File: config.mk
export PLATFORM = ihp-sg13g2
export DESIGN_NAME = mcycle_unit
export DESIGN_NICKNAME = d
export VERILOG_FILES = /design/src/rtl/mcycle_unit_pkg.sv /design/src/rtl/mcycle_unit.sv
export SDC_FILE = /design/constraint.sdc
export NUM_CORES = 1
export LEC_CHECK = 0
export BUFFER_PORTS_ARGS = -buffer_cell sg13g2_buf_2
export CORE_AREA = 25 25 223 305
export DETAILED_ROUTE_END_ITERATION = 6
export DIE_AREA = 0 0 248 330
export MAX_ROUTING_LAYER = Metal4
export SLEW_MARGIN = 20
export SYNTH_ARGS = -nofsm -noshare
export SYNTH_HDL_FRONTEND = slang
export SYNTH_SLANG_ARGS = --single-unit
File: constraint.sdc
create_clock -name CLK -period 5.8 [get_ports CLK]
set_clock_uncertainty 0.05 [all_clocks]
set_input_delay 0.29 -clock CLK [delete_from_list [all_inputs] [get_ports CLK]]
set_output_delay 0.29 -clock CLK [all_outputs]
set_load 0.005 [all_outputs]
File: src/rtl/mcycle_unit_pkg.sv
// Shared constants for the multi-cycle multiply/divide engine: the op select
// encodings and the controller state encoding.
package mcycle_unit_pkg;

  localparam logic MCYCLE_MUL = 1'b0;
  localparam logic MCYCLE_DIV = 1'b1;

  typedef enum logic [1:0] {
    S_IDLE      = 2'd0,
    S_COMPUTING = 2'd1,
    S_DONE      = 2'd2
  } state_t;

endpackage

File: src/rtl/mcycle_unit.sv
// Multi-cycle unsigned multiply (shift-add) / divide (restoring) engine.
// One iteration per cycle for WIDTH cycles; Busy stalls the pipeline meanwhile.
module mcycle_unit
  import mcycle_unit_pkg::*;
#(
  parameter int WIDTH = 32
) (
  input  logic             CLK,
  input  logic             RESET,
  input  logic             Start,
  input  logic             MCycleOp,
  input  logic [WIDTH-1:0] Operand1,
  input  logic [WIDTH-1:0] Operand2,
  output logic [WIDTH-1:0] Result1,
  output logic [WIDTH-1:0] Result2,
  output logic             Busy,
  output logic [1:0]       o_dbg_state
);

  localparam int CNT_W = $clog2(WIDTH);

  state_t             r_state;
  state_t             w_state_next;
  logic [CNT_W-1:0]   r_count;
  logic               r_op;
  logic [WIDTH-1:0]   r_opnd;
  logic [2*WIDTH:0]   r_acc;
  logic [WIDTH-1:0]   r_result1;
  logic [WIDTH-1:0]   r_result2;

  logic               w_last;
  logic [WIDTH:0]     w_mul_sum;
  logic [2*WIDTH:0]   w_mul_pre;
  logic [2*WIDTH:0]   w_mul_next;
  logic [2*WIDTH:0]   w_div_sh;
  logic [WIDTH+1:0]   w_div_diff;
  logic [2*WIDTH:0]   w_div_next;
  logic [2*WIDTH:0]   w_acc_next;

  assign w_last = (r_count == CNT_W'(WIDTH - 1));

  // r_opnd holds the multiplicand for multiply and the divisor for divide;
  // the other operand starts in the low half of the working register.
  always_comb begin
    w_mul_sum  = {1'b0, r_acc[2*WIDTH-1:WIDTH]} + {1'b0, r_opnd};
    w_mul_pre  = r_acc[0] ? {w_mul_sum, r_acc[WIDTH-1:0]} : {1'b0, r_acc[2*WIDTH-1:0]};
    w_mul_next = w_mul_pre >> 1;

    w_div_sh   = {r_acc[2*WIDTH-1:0], 1'b0};
    w_div_diff = {1'b0, w_div_sh[2*WIDTH:WIDTH]} - {2'b00, r_opnd};
    if (!w_div_diff[WIDTH+1])
      w_div_next = {w_div_diff[WIDTH:0], w_div_sh[WIDTH-1:1], 1'b1};
    else
      w_div_next = w_div_sh;

    w_acc_next = (r_op == MCYCLE_DIV) ? w_div_next : w_mul_next;
  end

  always_comb begin
    w_state_next = r_state;
    case (r_state)
      S_IDLE:      if (Start) w_state_next = S_COMPUTING;
      S_COMPUTING: if (w_last) w_state_next = S_DONE;
      S_DONE:      w_state_next = S_IDLE;
      default:     w_state_next = S_IDLE;
    endcase
  end

  always_ff @(posedge CLK) begin
    if (RESET) begin
      r_state   <= S_IDLE;
      r_count   <= '0;
      r_op      <= MCYCLE_MUL;
      r_opnd    <= '0;
      r_acc     <= '0;
      r_result1 <= '0;
      r_result2 <= '0;
    end else begin
      r_state <= w_state_next;
      case (r_state)
        S_IDLE: begin
          if (Start) begin
            r_op    <= MCycleOp;
            r_opnd  <= (MCycleOp == MCYCLE_DIV) ? Operand2 : Operand1;
            r_acc   <= {1'b0, {WIDTH{1'b0}},
                        ((MCycleOp == MCYCLE_DIV) ? Operand1 : Operand2)};
            r_count <= '0;
          end
        end
        S_COMPUTING: begin
          r_acc   <= w_acc_next;
          r_count <= r_count + 1'b1;
          if (w_last) begin
            r_result1 <= w_acc_next[WIDTH-1:0];
            r_result2 <= w_acc_next[2*WIDTH-1:WIDTH];
          end
        end
        default: ;
      endcase
    end
  end

  assign Busy        = ~RESET & (((r_state == S_IDLE) & Start) | (r_state == S_COMPUTING));
  assign Result1     = r_result1;
  assign Result2     = r_result2;
  assign o_dbg_state = r_state;

endmodule

==> impl_metrics.csv, run 1 <==
group,metric,value,unit
outcome,status,"finished, violations left",
outcome,failed_checks,"fanout limit",
setup_path,required,6.02,ns
route,detail_route.first_pass.iterations,5,
floorplanning,start_util,0.4387,
cts,cts_resized,0,
setup_path,worstPathArrival,3.40,ns
cts,clockBufferDepth,3,
floorplanning,coreArea,54440,sq um
setup_path,worst_setup_path_start_kind,"register",
route,wl_metal4,3980,um
synthesis,synth-xor-area-share,0.06260,
global_routing,antenna_found_initial,1,
setup_path,end_kind,"register",
floorplanning,die_width,248,um
synthesis,synth_compound_area_frac,0.1556,
cts,numCtsBuffers,49,
timing,relSlewSlack,0.7933,
setup_path,timing.rr.start,"r_opnd[4]",
synthesis,yosys-mux-area-fraction,0.06762,
timing,slew_viol_final,0,
power_and_ir_drop,p_per_area,122.5,nW/um^2
timing,worst_pin_slew,0.5183,ns
route,dr_wl_metal3,24180,um
power_and_ir_drop,swShare,0.2128,
cts,clk_latency,0.39,ns
placement,dp_hpwl,47720,um
placement,port_buffers,134,
route,drtIter0Drc,1035,
timing,clock.fmax,314.4,MHz
synthesis,synth_flop_cell,"dfrbpq_1",
power_and_ir_drop,power,3.324,mW
power_and_ir_drop,clockPowerShare,0.369,
route,routed_wl,57630,um
power_and_ir_drop,pwr-share-comb,0.131,
cts,cts.clk_slew.worst_paths,0.03,ns
power_and_ir_drop,p_sw,707.5,uW
synthesis,syn-cell-area,23880,sq um
power_and_ir_drop,p_seq_frac,0.499,
cts,clock_sinks,168,
synthesis,yosys.area_share.simple,0.2756,
route,wl_per_cell,27.46,um
hold_path,hold_path.class,"in -> reg",
synthesis,synth_comb_area_leader,"simple AND/OR/NAND/NOR gates",
route,vias,13120,
setup_path,rr_endpoint,"Result2[1]",
synthesis,yosysWarnings,1,
cts,cts_setup_buffers,0,
timing,fin_setup_tns,0,ns
setup_path,reg2reg_slack,2.62,ns
setup_path,r2r_cells,16,
floorplanning,num_rows,73,
timing,setup_viol,0,
placement,place_congestion,0.7264,
floorplanning,io_pins,135,
global_routing,grt_use_total,0.1290,
cts,cts_max_level,5,
cts,cts_tree,"done",
power_and_ir_drop,p_int,2.615,mW
setup_path,endpoint,"Result2[1]",
power_and_ir_drop,p_leak,1816,nW
layout,syn2layout_area_growth,13.58,%
synthesis,synth.distinct_cells,40,
timing,whs,0.04804,ns
layout,diodes,0,
synthesis,synth_cells,1768,
synthesis,synth-seq-area-share,0.3446,
timing,period_share,0.5484,
floorplanning,die-area,81840,sq um
timing,drv_fanout,1,
global_routing,grt_max_degree,17,
power_and_ir_drop,ir_worst_vdd,6415,uV
synthesis,avgSynthCellArea,13.51,sq um
route,drc_errors,0,
route,top_layer,"Metal4",
synthesis,synth-seq-cells,168,
floorplanning,die_h,330,um
setup_path,worstSetupPathType,"reg -> reg",
floorplanning,taps,0,
timing,rsz0062_at_grt,"false",
timing,min_period,3.181,ns
timing,hold_violations,0,
route,wl_metal2,29470,um
route,vias_per_cell,6.249,
global_routing,grt_pass1_vias,12850,
run,drv_cap,0,
layout,layout.nets,2161,
setup_path,critPathLaunch,"r_opnd[4]",
setup_path,critPathMaxFanout,8,
cts,cts_hold_buf,0,
global_routing,grt_pass1_wl,88290,um
route,final_antenna_net_count,0,
layout,drive_above_1_share,0.09909,
global_routing,gr-total-overflow,0,
cts,root_buffer,"buf_8",
==> cell usage in the layout, fill, tap and decap left out, types with 22 or more instances in the layout <==
master / instances
xor2_1: 22
nor2b_1: 42
nor3_1: 103
xnor2_1: 81
nand2b_1: 24
tiehi: 168
a22oi_1: 36
nand2_1: 187
nand3_1: 62
and2_1: 29
o21ai_1: 118
buf_1: 167
dfrbpq_1: 168
buf_8: 33
a221oi_1: 31
inv_1: 53
mux2_1: 89
a21oi_1: 154
a21o_1: 23
buf_2: 134
nor2_1: 268
==> worst min path at each step <==
stage             endpoint   startpoint  depth (start not counted)  slack (ns)
2_1_floorplan  Result2[27]  Result2[27]                          2        0.22
3_3_place_gp   Result2[24]  Result2[24]                          2        0.23
3_5_place_dp   Result2[17]  Result2[17]                          2        0.23
4_1_cts          r_acc[55]        RESET                          2        0.02
5_1_grt        Result2[25]        RESET                          2        0.02
6_report         r_acc[55]        RESET                          2        0.05
==> cell type report <==
cell class | instances | area, sq um
Clock buffer | 49 | 1504
Clock inverter | 8 | 43.55
Fill cell | 3303 | 27310
Inverter | 51 | 292.1
Multi-Input combinational cell | 1354 | 13410
Sequential cell | 168 | 8230
Tie cell | 168 | 1219
Timing Repair Buffer | 301 | 2428
==> metrics by stage <==
| stage | instance area, sq um | cells | utilization | worst slack [ns] |
|---|---|---|---|---|
| 2_1_floorplan | 25100 | 1935 | - | 3.552 |
| 3_3_place_gp | 25580 | 2042 | 0.4699 | 2.771 |
| 3_5_place_dp | 25580 | 2042 | 0.4699 | 2.617 |
| 4_1_cts | 27130 | 2099 | 0.4983 | 2.613 |
| 5_1_grt | 27130 | 2099 | 0.4983 | 2.153 |
| 6_report | 27130 | 2099 | 0.4983 | 2.619 |
==> synthesized netlist by cell type (2+ instances only) <==
master      n  area (sq um)
or3_1       8         101.6
a21oi_2     7         101.6
o21ai_1   118          1070
dfrbpq_1  168          8230
or2_1      12         108.9
nor4_1      4         43.55
nor3_1    103         934.4
nand2_1   187          1357
xor2_1     22         319.3
a221oi_1   31         450.0
mux2_1     89          1615
nor2_1    268          1945
nand2b_2    4         58.06
xnor2_1    81          1176
a22oi_1    36         390.5
nand3b_1    5         63.50
buf_4      21         304.8
buf_2      26         235.9
and3_1     13         165.1
buf_16      2         90.72
a21o_1     23         292.1
buf_1     129         936.2
nor2b_1    42         381.0
buf_8      16         377.4
nor3_2      4         65.32
nand3_1    62         562.5
inv_2       5         36.29
inv_1      45         244.9
nand4_1    19         206.8
a21oi_1   154          1397
or4_1       4         58.06
and2_1     29         263.1
nand2b_1   24         217.7
==> worst max-delay path, cell delays in order, from the launching register on <==
cell	delay (ns)
dfrbpq_1	0.24
inv_1	0.09
a221oi_1	0.16
a221oi_1	0.22
a221oi_1	0.39
nand3_1	0.31
nand4_1	0.17
nand4_1	0.17
nand3_1	0.08
buf_1	0.18
buf_1	0.26
buf_1	0.22
a21oi_1	0.11
xor2_1	0.11
a21oi_2	0.09
o21ai_1	0.10
and2_1	0.10
==> registers in the layout, indices dropped and copies added (netlist names) <==
signal and cells:
Result1 32, r_count 5, Result2 32, r_op 1
r_opnd 32, r_acc 64, o_dbg_state 2
==> per-layer routing <==
metal / GRT usage / vias up
Metal5: - / -
Metal4: 0.005723 / 0
Metal3: 0.1382 / 516
Metal2: 0.2404 / 6021
Metal1: - / 6580
==> power groups by stage <==
stage / sequential [mW] / clock [mW] / combinational (mW)
2_1_floorplan: 1.65 / 0 / 0.357
4_1_cts: 1.66 / 1.24 / 0.431
3_3_place_gp: 1.67 / 0 / 0.423
6_report: 1.66 / 1.23 / 0.436
3_5_place_dp: 1.67 / 0 / 0.429
5_1_grt: 1.66 / 1.29 / 0.484
==> kinds of logic after synthesis <==
kind of cell / Yosys count
AO/OA/AOI/OAI: 370
AND/OR/NAND/NOR: 792
XOR/XNOR: 103
other: 1
flip-flops: 168
buffers and inverters: 245
multiplexers: 89
No activity file was read; power rests on OpenSTA's default activity.
==> inputs of run 2 (changes only) <==
Settings changed: ABC_AREA from default to 1, CORE_AREA 25 25 223 305 to 25 25 215 293, DIE_AREA 0 0 248 330 to 0 0 240 318.
Clock period 5.8 ns to 2.94 ns, I/O delays scaled along.
==> run 2 against run 1 <==
Compared with the run above: largest cell class unchanged; utilization increased by 12 points; via count up 25%; highest routed layer unchanged; flip-flop and latch count unchanged; global-route usage rose by 4.2 points; worst setup slack lost 3.6 ns; the run ends with fanout limit, setup timing unresolved; combinational power grew to 3.9 times the previous value; die area shrank 6.7%; non-clock buffer count is 570 higher; routed wire length rose by 27%.
==> impl_metrics.csv, run 2 <==
group,metric,value,unit
setup_path,crit_path_max_incr_delay,0.21,ns
placement,port_buffers,134,
layout,largest_register,"r_acc",
timing,whs,0.01832,ns
floorplanning,io_pins,135,
route,vias_per_cell,5.986,
placement,dp_cells,2235,
synthesis,synth_cells,1775,
setup_path,worstSetupPathType,"reg -> reg",
floorplanning,coreArea,50040,sq um
timing,period_share,1.349,
synthesis,syn-cell-area,21810,sq um
layout,syn2layout_area_growth,42.22,%
timing,min_period,3.965,ns
global_routing,grt_max_degree,17,
floorplanning,start_util,0.4358,
route,wl_per_cell,26.66,um
synthesis,yosysMostFrequentCell,"nand2_1",
layout,design_area,31010,sq um
route,routed_wl,73290,um
synthesis,synth-seq-area-share,0.3775,
synthesis,synth_top_area_frac,0.3775,
timing,fin_setup_tns,-52.32,ns
layout,regArea,8243,sq um
power_and_ir_drop,p_per_area,239.8,nW/um^2
placement,dp_hpwl,46500,um
timing,rsz0062_at_grt,"true",
floorplanning,die_h,318,um
layout,layout.nets,2810,
layout,multi_input_area,11690,sq um
timing,clock.fmax,252.2,MHz
synthesis,synth.distinct_cells,30,
synthesis,yosysTopAreaCell,"dfrbpq_1",
power_and_ir_drop,power,7.436,mW
floorplanning,num_rows,70,
floorplanning,taps,0,
timing,setup_viol,66,
timing,slew_viol_final,0,
synthesis,synth-seq-cells,168,
route,vias,16460,
route,drc_errors,0,
outcome,status,"finished, violations left",
global_routing,grt_use_total,0.1705,
layout,final_common_cell,"buf_1",
placement,dpl_cell_area,25080,sq um
synthesis,synth_commonest_cells,"409 x nand2_1, 218 x a21oi_1, 213 x o21ai_1, 195 x inv_1, 168 x dfrbpq_1",
setup_path,slowest_stage,"dfrbpq_2",
timing,worst_slack,-1.025,ns
global_routing,gr-total-overflow,0,
route,drtIter0Drc,1544,
cts,clockBufferDepth,3,
synthesis,yosysWarnings,1,
timing,relSlewSlack,0.8140,
cts,root_buffer,"buf_8",
power_and_ir_drop,ir_worst_vdd,6698,uV
placement,place_congestion,0.6511,
setup_path,crit_top_cell,"buf_1",
setup_path,end_kind,"register",
setup_path,worst_setup_path_start_kind,"register",
global_routing,antenna_found_initial,0,
timing,worst_pin_slew,0.4664,ns
hold_path,hold_path.class,"in -> reg",
cts,cts.clk_slew.worst_paths,0.03,ns
placement,dp_slack,-0.5121,ns
cts,cts_max_level,5,
floorplanning,die-area,76320,sq um
setup_path,required,3.15,ns
layout,fin_util,0.6197,
cts,cts_tree,"done",
global_routing,grt_pass1_vias,15540,
layout,fill_cells,2669,
route,final_antenna_net_count,0,
layout,layout_common_cells,"694 x buf_1, 346 x nand2_1, 213 x o21ai_1",
setup_path,critPathMaxFanout,3,
power_and_ir_drop,p_leak,1389,nW
cts,clock_sinks,168,
outcome,failed_checks,"fanout limit, setup timing",
layout,final_cells,2749,
setup_path,reg2reg_slack,-1.02,ns
layout,drive_above_1_share,0.1444,
cts,numCtsBuffers,49,
layout,diodes,0,
synthesis,synth_flop_cell,"dfrbpq_1",
global_routing,grt_pass1_wl,108900,um
floorplanning,die_width,240,um
route,detail_route.first_pass.iterations,5,
timing,hold_violations,0,
run,drv_cap,0,
synthesis,avgSynthCellArea,12.28,sq um
timing,drv_fanout,1,
layout,largest_reg_flops,64,
cts,clk_latency,0.39,ns
synthesis,yosys-top-cells-area,"dfrbpq_1 38%, nand2_1 14%, a21oi_1 9.1%",
setup_path,worstPathArrival,4.17,ns
run 2: changes by cell type after synthesis, moves of 55 or more:
cell / before / now
nor2_1: 268 / 104
nand2_1: 187 / 409
inv_1: 45 / 195
a21oi_1: 154 / 218
xnor2_1: 81 / 26
nand3_1: 62 / 117
nor3_1: 103 / 1
o21ai_1: 118 / 213
mux2_1: 89 / 6
run 2: final timing paths:
kind | startpoint | endpoint | cells after the start
max reg2reg | r_acc[32] | r_acc[49] | 41
min | Operand1[19] | r_acc[19] | 5
max | r_acc[32] | r_acc[49] | 41
min reg2reg | Result2[14] | Result2[14] | 2
run 2: worst max-delay path: cells and delay by family (launching register included):
family / cells / cell delay (ns)
DFF: 1 / 0.21
AOI/OAI and AO/OA: 5 / 0.43
buffers and inverters: 17 / 1.36
and+or+nand+nor: 19 / 1.79
run 2: area by class of cell:
| type | instances | area share |
|---|---|---|
| Clock inverter | 8 | 0.001404 |
| Timing Repair Buffer | 871 | 0.2309 |
| Inverter | 202 | 0.03680 |
| Multi-Input combinational cell | 1282 | 0.3771 |
| Tie cell | 168 | 0.03932 |
| Sequential cell | 168 | 0.2658 |
| Clock buffer | 50 | 0.04874 |
run 2: cell families (layout without fill, tap and decap cells):
logic type / Yosys count / in the layout / synth area share
buf+inv: 324 / 1131 / 0.1088
compound gates: 481 / 481 / 0.2082
other cells: 1 / 168 / 0.0003328
simple gates: 761 / 761 / 0.2776
mux: 6 / 6 / 0.004993
xor+xnor: 34 / 34 / 0.02263
flops: 168 / 168 / 0.3775
run 2: report_power, final:
part / internal (mW) / switching (mW) / total, mW
combinational: 0.734 / 0.974 / 1.71
clock: 1.63 / 0.807 / 2.44
sequential: 3.22 / 0.0712 / 3.29
run 2: layer usage:
layer	vias up	global-route usage	routed length, um	share of wire
Metal1	7669	-	-	-
Metal2	7311	0.3120	34740	0.47
Metal3	1475	0.1500	25530	0.35
Metal4	0	0.05489	13020	0.18
Metal5	-	-	0	0
run 2: what timing repair did:
item                                    4_1_cts  5_1_grt
cloned                                        0        0
setup buffers                               508       72
gates resized for setup                      46      138
hold buffers                                  5        2
endpoints found under the hold margin         4        1
endpoints found under the setup margin       66       66
pin swaps                                    30       54
==> inputs of run 3 (changes only) <==
--- a/constraint.sdc
+++ b/constraint.sdc
@@ -4,2 +4,2 @@
 set_output_delay 0.147 -clock CLK [all_outputs]
-set_load 0.005 [all_outputs]
+set_load 0.01 [all_outputs]
==> run 3 against run 2 <==
Compared with the run above: the flow still finishes with violations (fanout limit, setup timing); maximum frequency increased by 4.5%; register-to-register slack better by 0.17 ns; first-iteration DRC count increased by 12%; flip-flop and latch count did not move; via count decreased by 0.55%; die area unchanged; routed wire length decreased by 1.2%; combinational power decreased by 3%; critical path depth grew 1; sequential power about the same; total power decreased by 0.68%; cell count decreased by 0.51%.
==> impl_metrics.csv, run 3 (synthesis gave the netlist of run 2 again) <==
group,metric,value,unit
setup_path,worstPathArrival,3.99,ns
layout,largest_reg_flops,64,
timing,hold_violations,0,
route,wl_per_cell,26.46,um
timing,clock.fmax,263.6,MHz
outcome,status,"finished, violations left",
setup_path,crit_path_max_incr_delay,0.21,ns
power_and_ir_drop,p_leak,1402,nW
run,drv_cap,0,
setup_path,worst_setup_path_start_kind,"register",
route,drtIter0Drc,1732,
route,vias_per_cell,5.983,
timing,drv_fanout,1,
timing,worst_slack,-0.8542,ns
placement,port_buffers,134,
cts,clockBufferDepth,3,
layout,design_area,30770,sq um
layout,final_common_cell,"buf_1",
setup_path,critPathMaxFanout,3,
timing,worst_pin_slew,0.4315,ns
setup_path,end_kind,"register",
cts,clock_sinks,168,
global_routing,antenna_found_initial,0,
route,routed_wl,72380,um
floorplanning,die-area,76320,sq um
layout,drive_above_1_share,0.1397,
hold_path,hold_path.class,"in -> reg",
global_routing,gr-total-overflow,0,
floorplanning,die_h,318,um
floorplanning,taps,0,
outcome,failed_checks,"fanout limit, setup timing",
floorplanning,die_width,240,um
layout,largest_register,"r_acc",
global_routing,grt_pass1_vias,15580,
cts,cts.clk_slew.worst_paths,0.03,ns
layout,syn2layout_area_growth,41.11,%
placement,place_congestion,0.6568,
cts,cts_max_level,5,
layout,layout.nets,2796,
global_routing,grt_pass1_wl,110100,um
layout,fin_util,0.6149,
route,final_antenna_net_count,0,
timing,period_share,1.291,
floorplanning,coreArea,50040,sq um
setup_path,worstSetupPathType,"reg -> reg",
floorplanning,start_util,0.4358,
timing,rsz0062_at_grt,"true",
layout,fill_cells,2652,
cts,clk_latency,0.38,ns
global_routing,grt_max_degree,17,
timing,whs,0.03847,ns
timing,slew_viol_final,0,
timing,min_period,3.794,ns
route,vias,16360,
global_routing,grt_use_total,0.1731,
timing,setup_viol,66,
layout,diodes,0,
power_and_ir_drop,ir_worst_vdd,9860,uV
cts,root_buffer,"buf_8",
layout,layout_common_cells,"689 x buf_1, 343 x nand2_1, 213 x o21ai_1",
cts,cts_tree,"done",
cts,numCtsBuffers,49,
timing,fin_setup_tns,-51.20,ns
route,detail_route.first_pass.iterations,5,
placement,dp_hpwl,45910,um
floorplanning,num_rows,70,
placement,dp_cells,2234,
route,drc_errors,0,
layout,final_cells,2735,
setup_path,required,3.14,ns
timing,relSlewSlack,0.8279,
floorplanning,io_pins,135,
setup_path,slowest_stage,"dfrbpq_2",
placement,dpl_cell_area,25060,sq um
power_and_ir_drop,p_per_area,240.0,nW/um^2
[run 3: area by class of cell]
class	instances	area, sq um	share of cell area
Sequential cell	168	8237	0.2677
Timing Repair Buffer	857	6951	0.2259
Clock inverter	8	43.55	0.001415
Tie cell	168	1219	0.03962
Multi-Input combinational cell	1282	11670	0.3793
Inverter	202	1138	0.03697
Clock buffer	50	1511	0.04912
[run 3: metal layers]
layer	routed length (um)	vias to the layer above	global-route usage
Metal1	-	7635	-
Metal2	34340	7274	0.3207
Metal3	25510	1455	0.1534
Metal4	12530	0	0.05017
Metal5	0	-	-
[run 3: through the flow]
| step | total power, mW | setup slack [ns] |
|---|---|---|
| global route | 7.664 | -1.177 |
| floorplan | 3.984 | -0.07545 |
| CTS | 7.158 | -0.4262 |
| global placement | 4.290 | -0.4925 |
| finish | 7.385 | -0.8542 |
| detailed placement | 4.302 | -0.5686 |
[run 3: worst paths after layout]
kind | start | end | slack, ns | cells after the start
worst max-delay path | r_acc[32] | r_acc[56] | -0.85 | 42
worst min-delay path | Operand2[1] | r_acc[1] | 0.04 | 5
worst max register to register | r_acc[32] | r_acc[56] | -0.85 | 42
worst min register to register | Result2[10] | Result2[10] | 0.24 | 2
[run 3: power by group]
group / total, mW / internal (mW) / switching [mW]
Sequential: 3.29 / 3.22 / 0.0727
Clock: 2.44 / 1.63 / 0.809
Combinational: 1.66 / 0.708 / 0.947
Total: 7.38 / 5.55 / 1.83
[run 3: timing repair]
item,4_1_cts,5_1_grt
endpoints found under the setup margin,66,66
endpoints found under the hold margin,5,0
hold buffers,6,0
pin swaps,37,54
setup buffers,481,39
resized for setup,75,90
[run 3: critical path, delay by kind of cell (launching register included)]
| kind | cells | cell delay, ns |
|---|---|---|
| buffers and inverters | 10 | 0.73 |
| and+or+nand+nor | 26 | 2.22 |
| DFF | 1 | 0.21 |
| AOI/OAI and AO/OA | 6 | 0.46 |
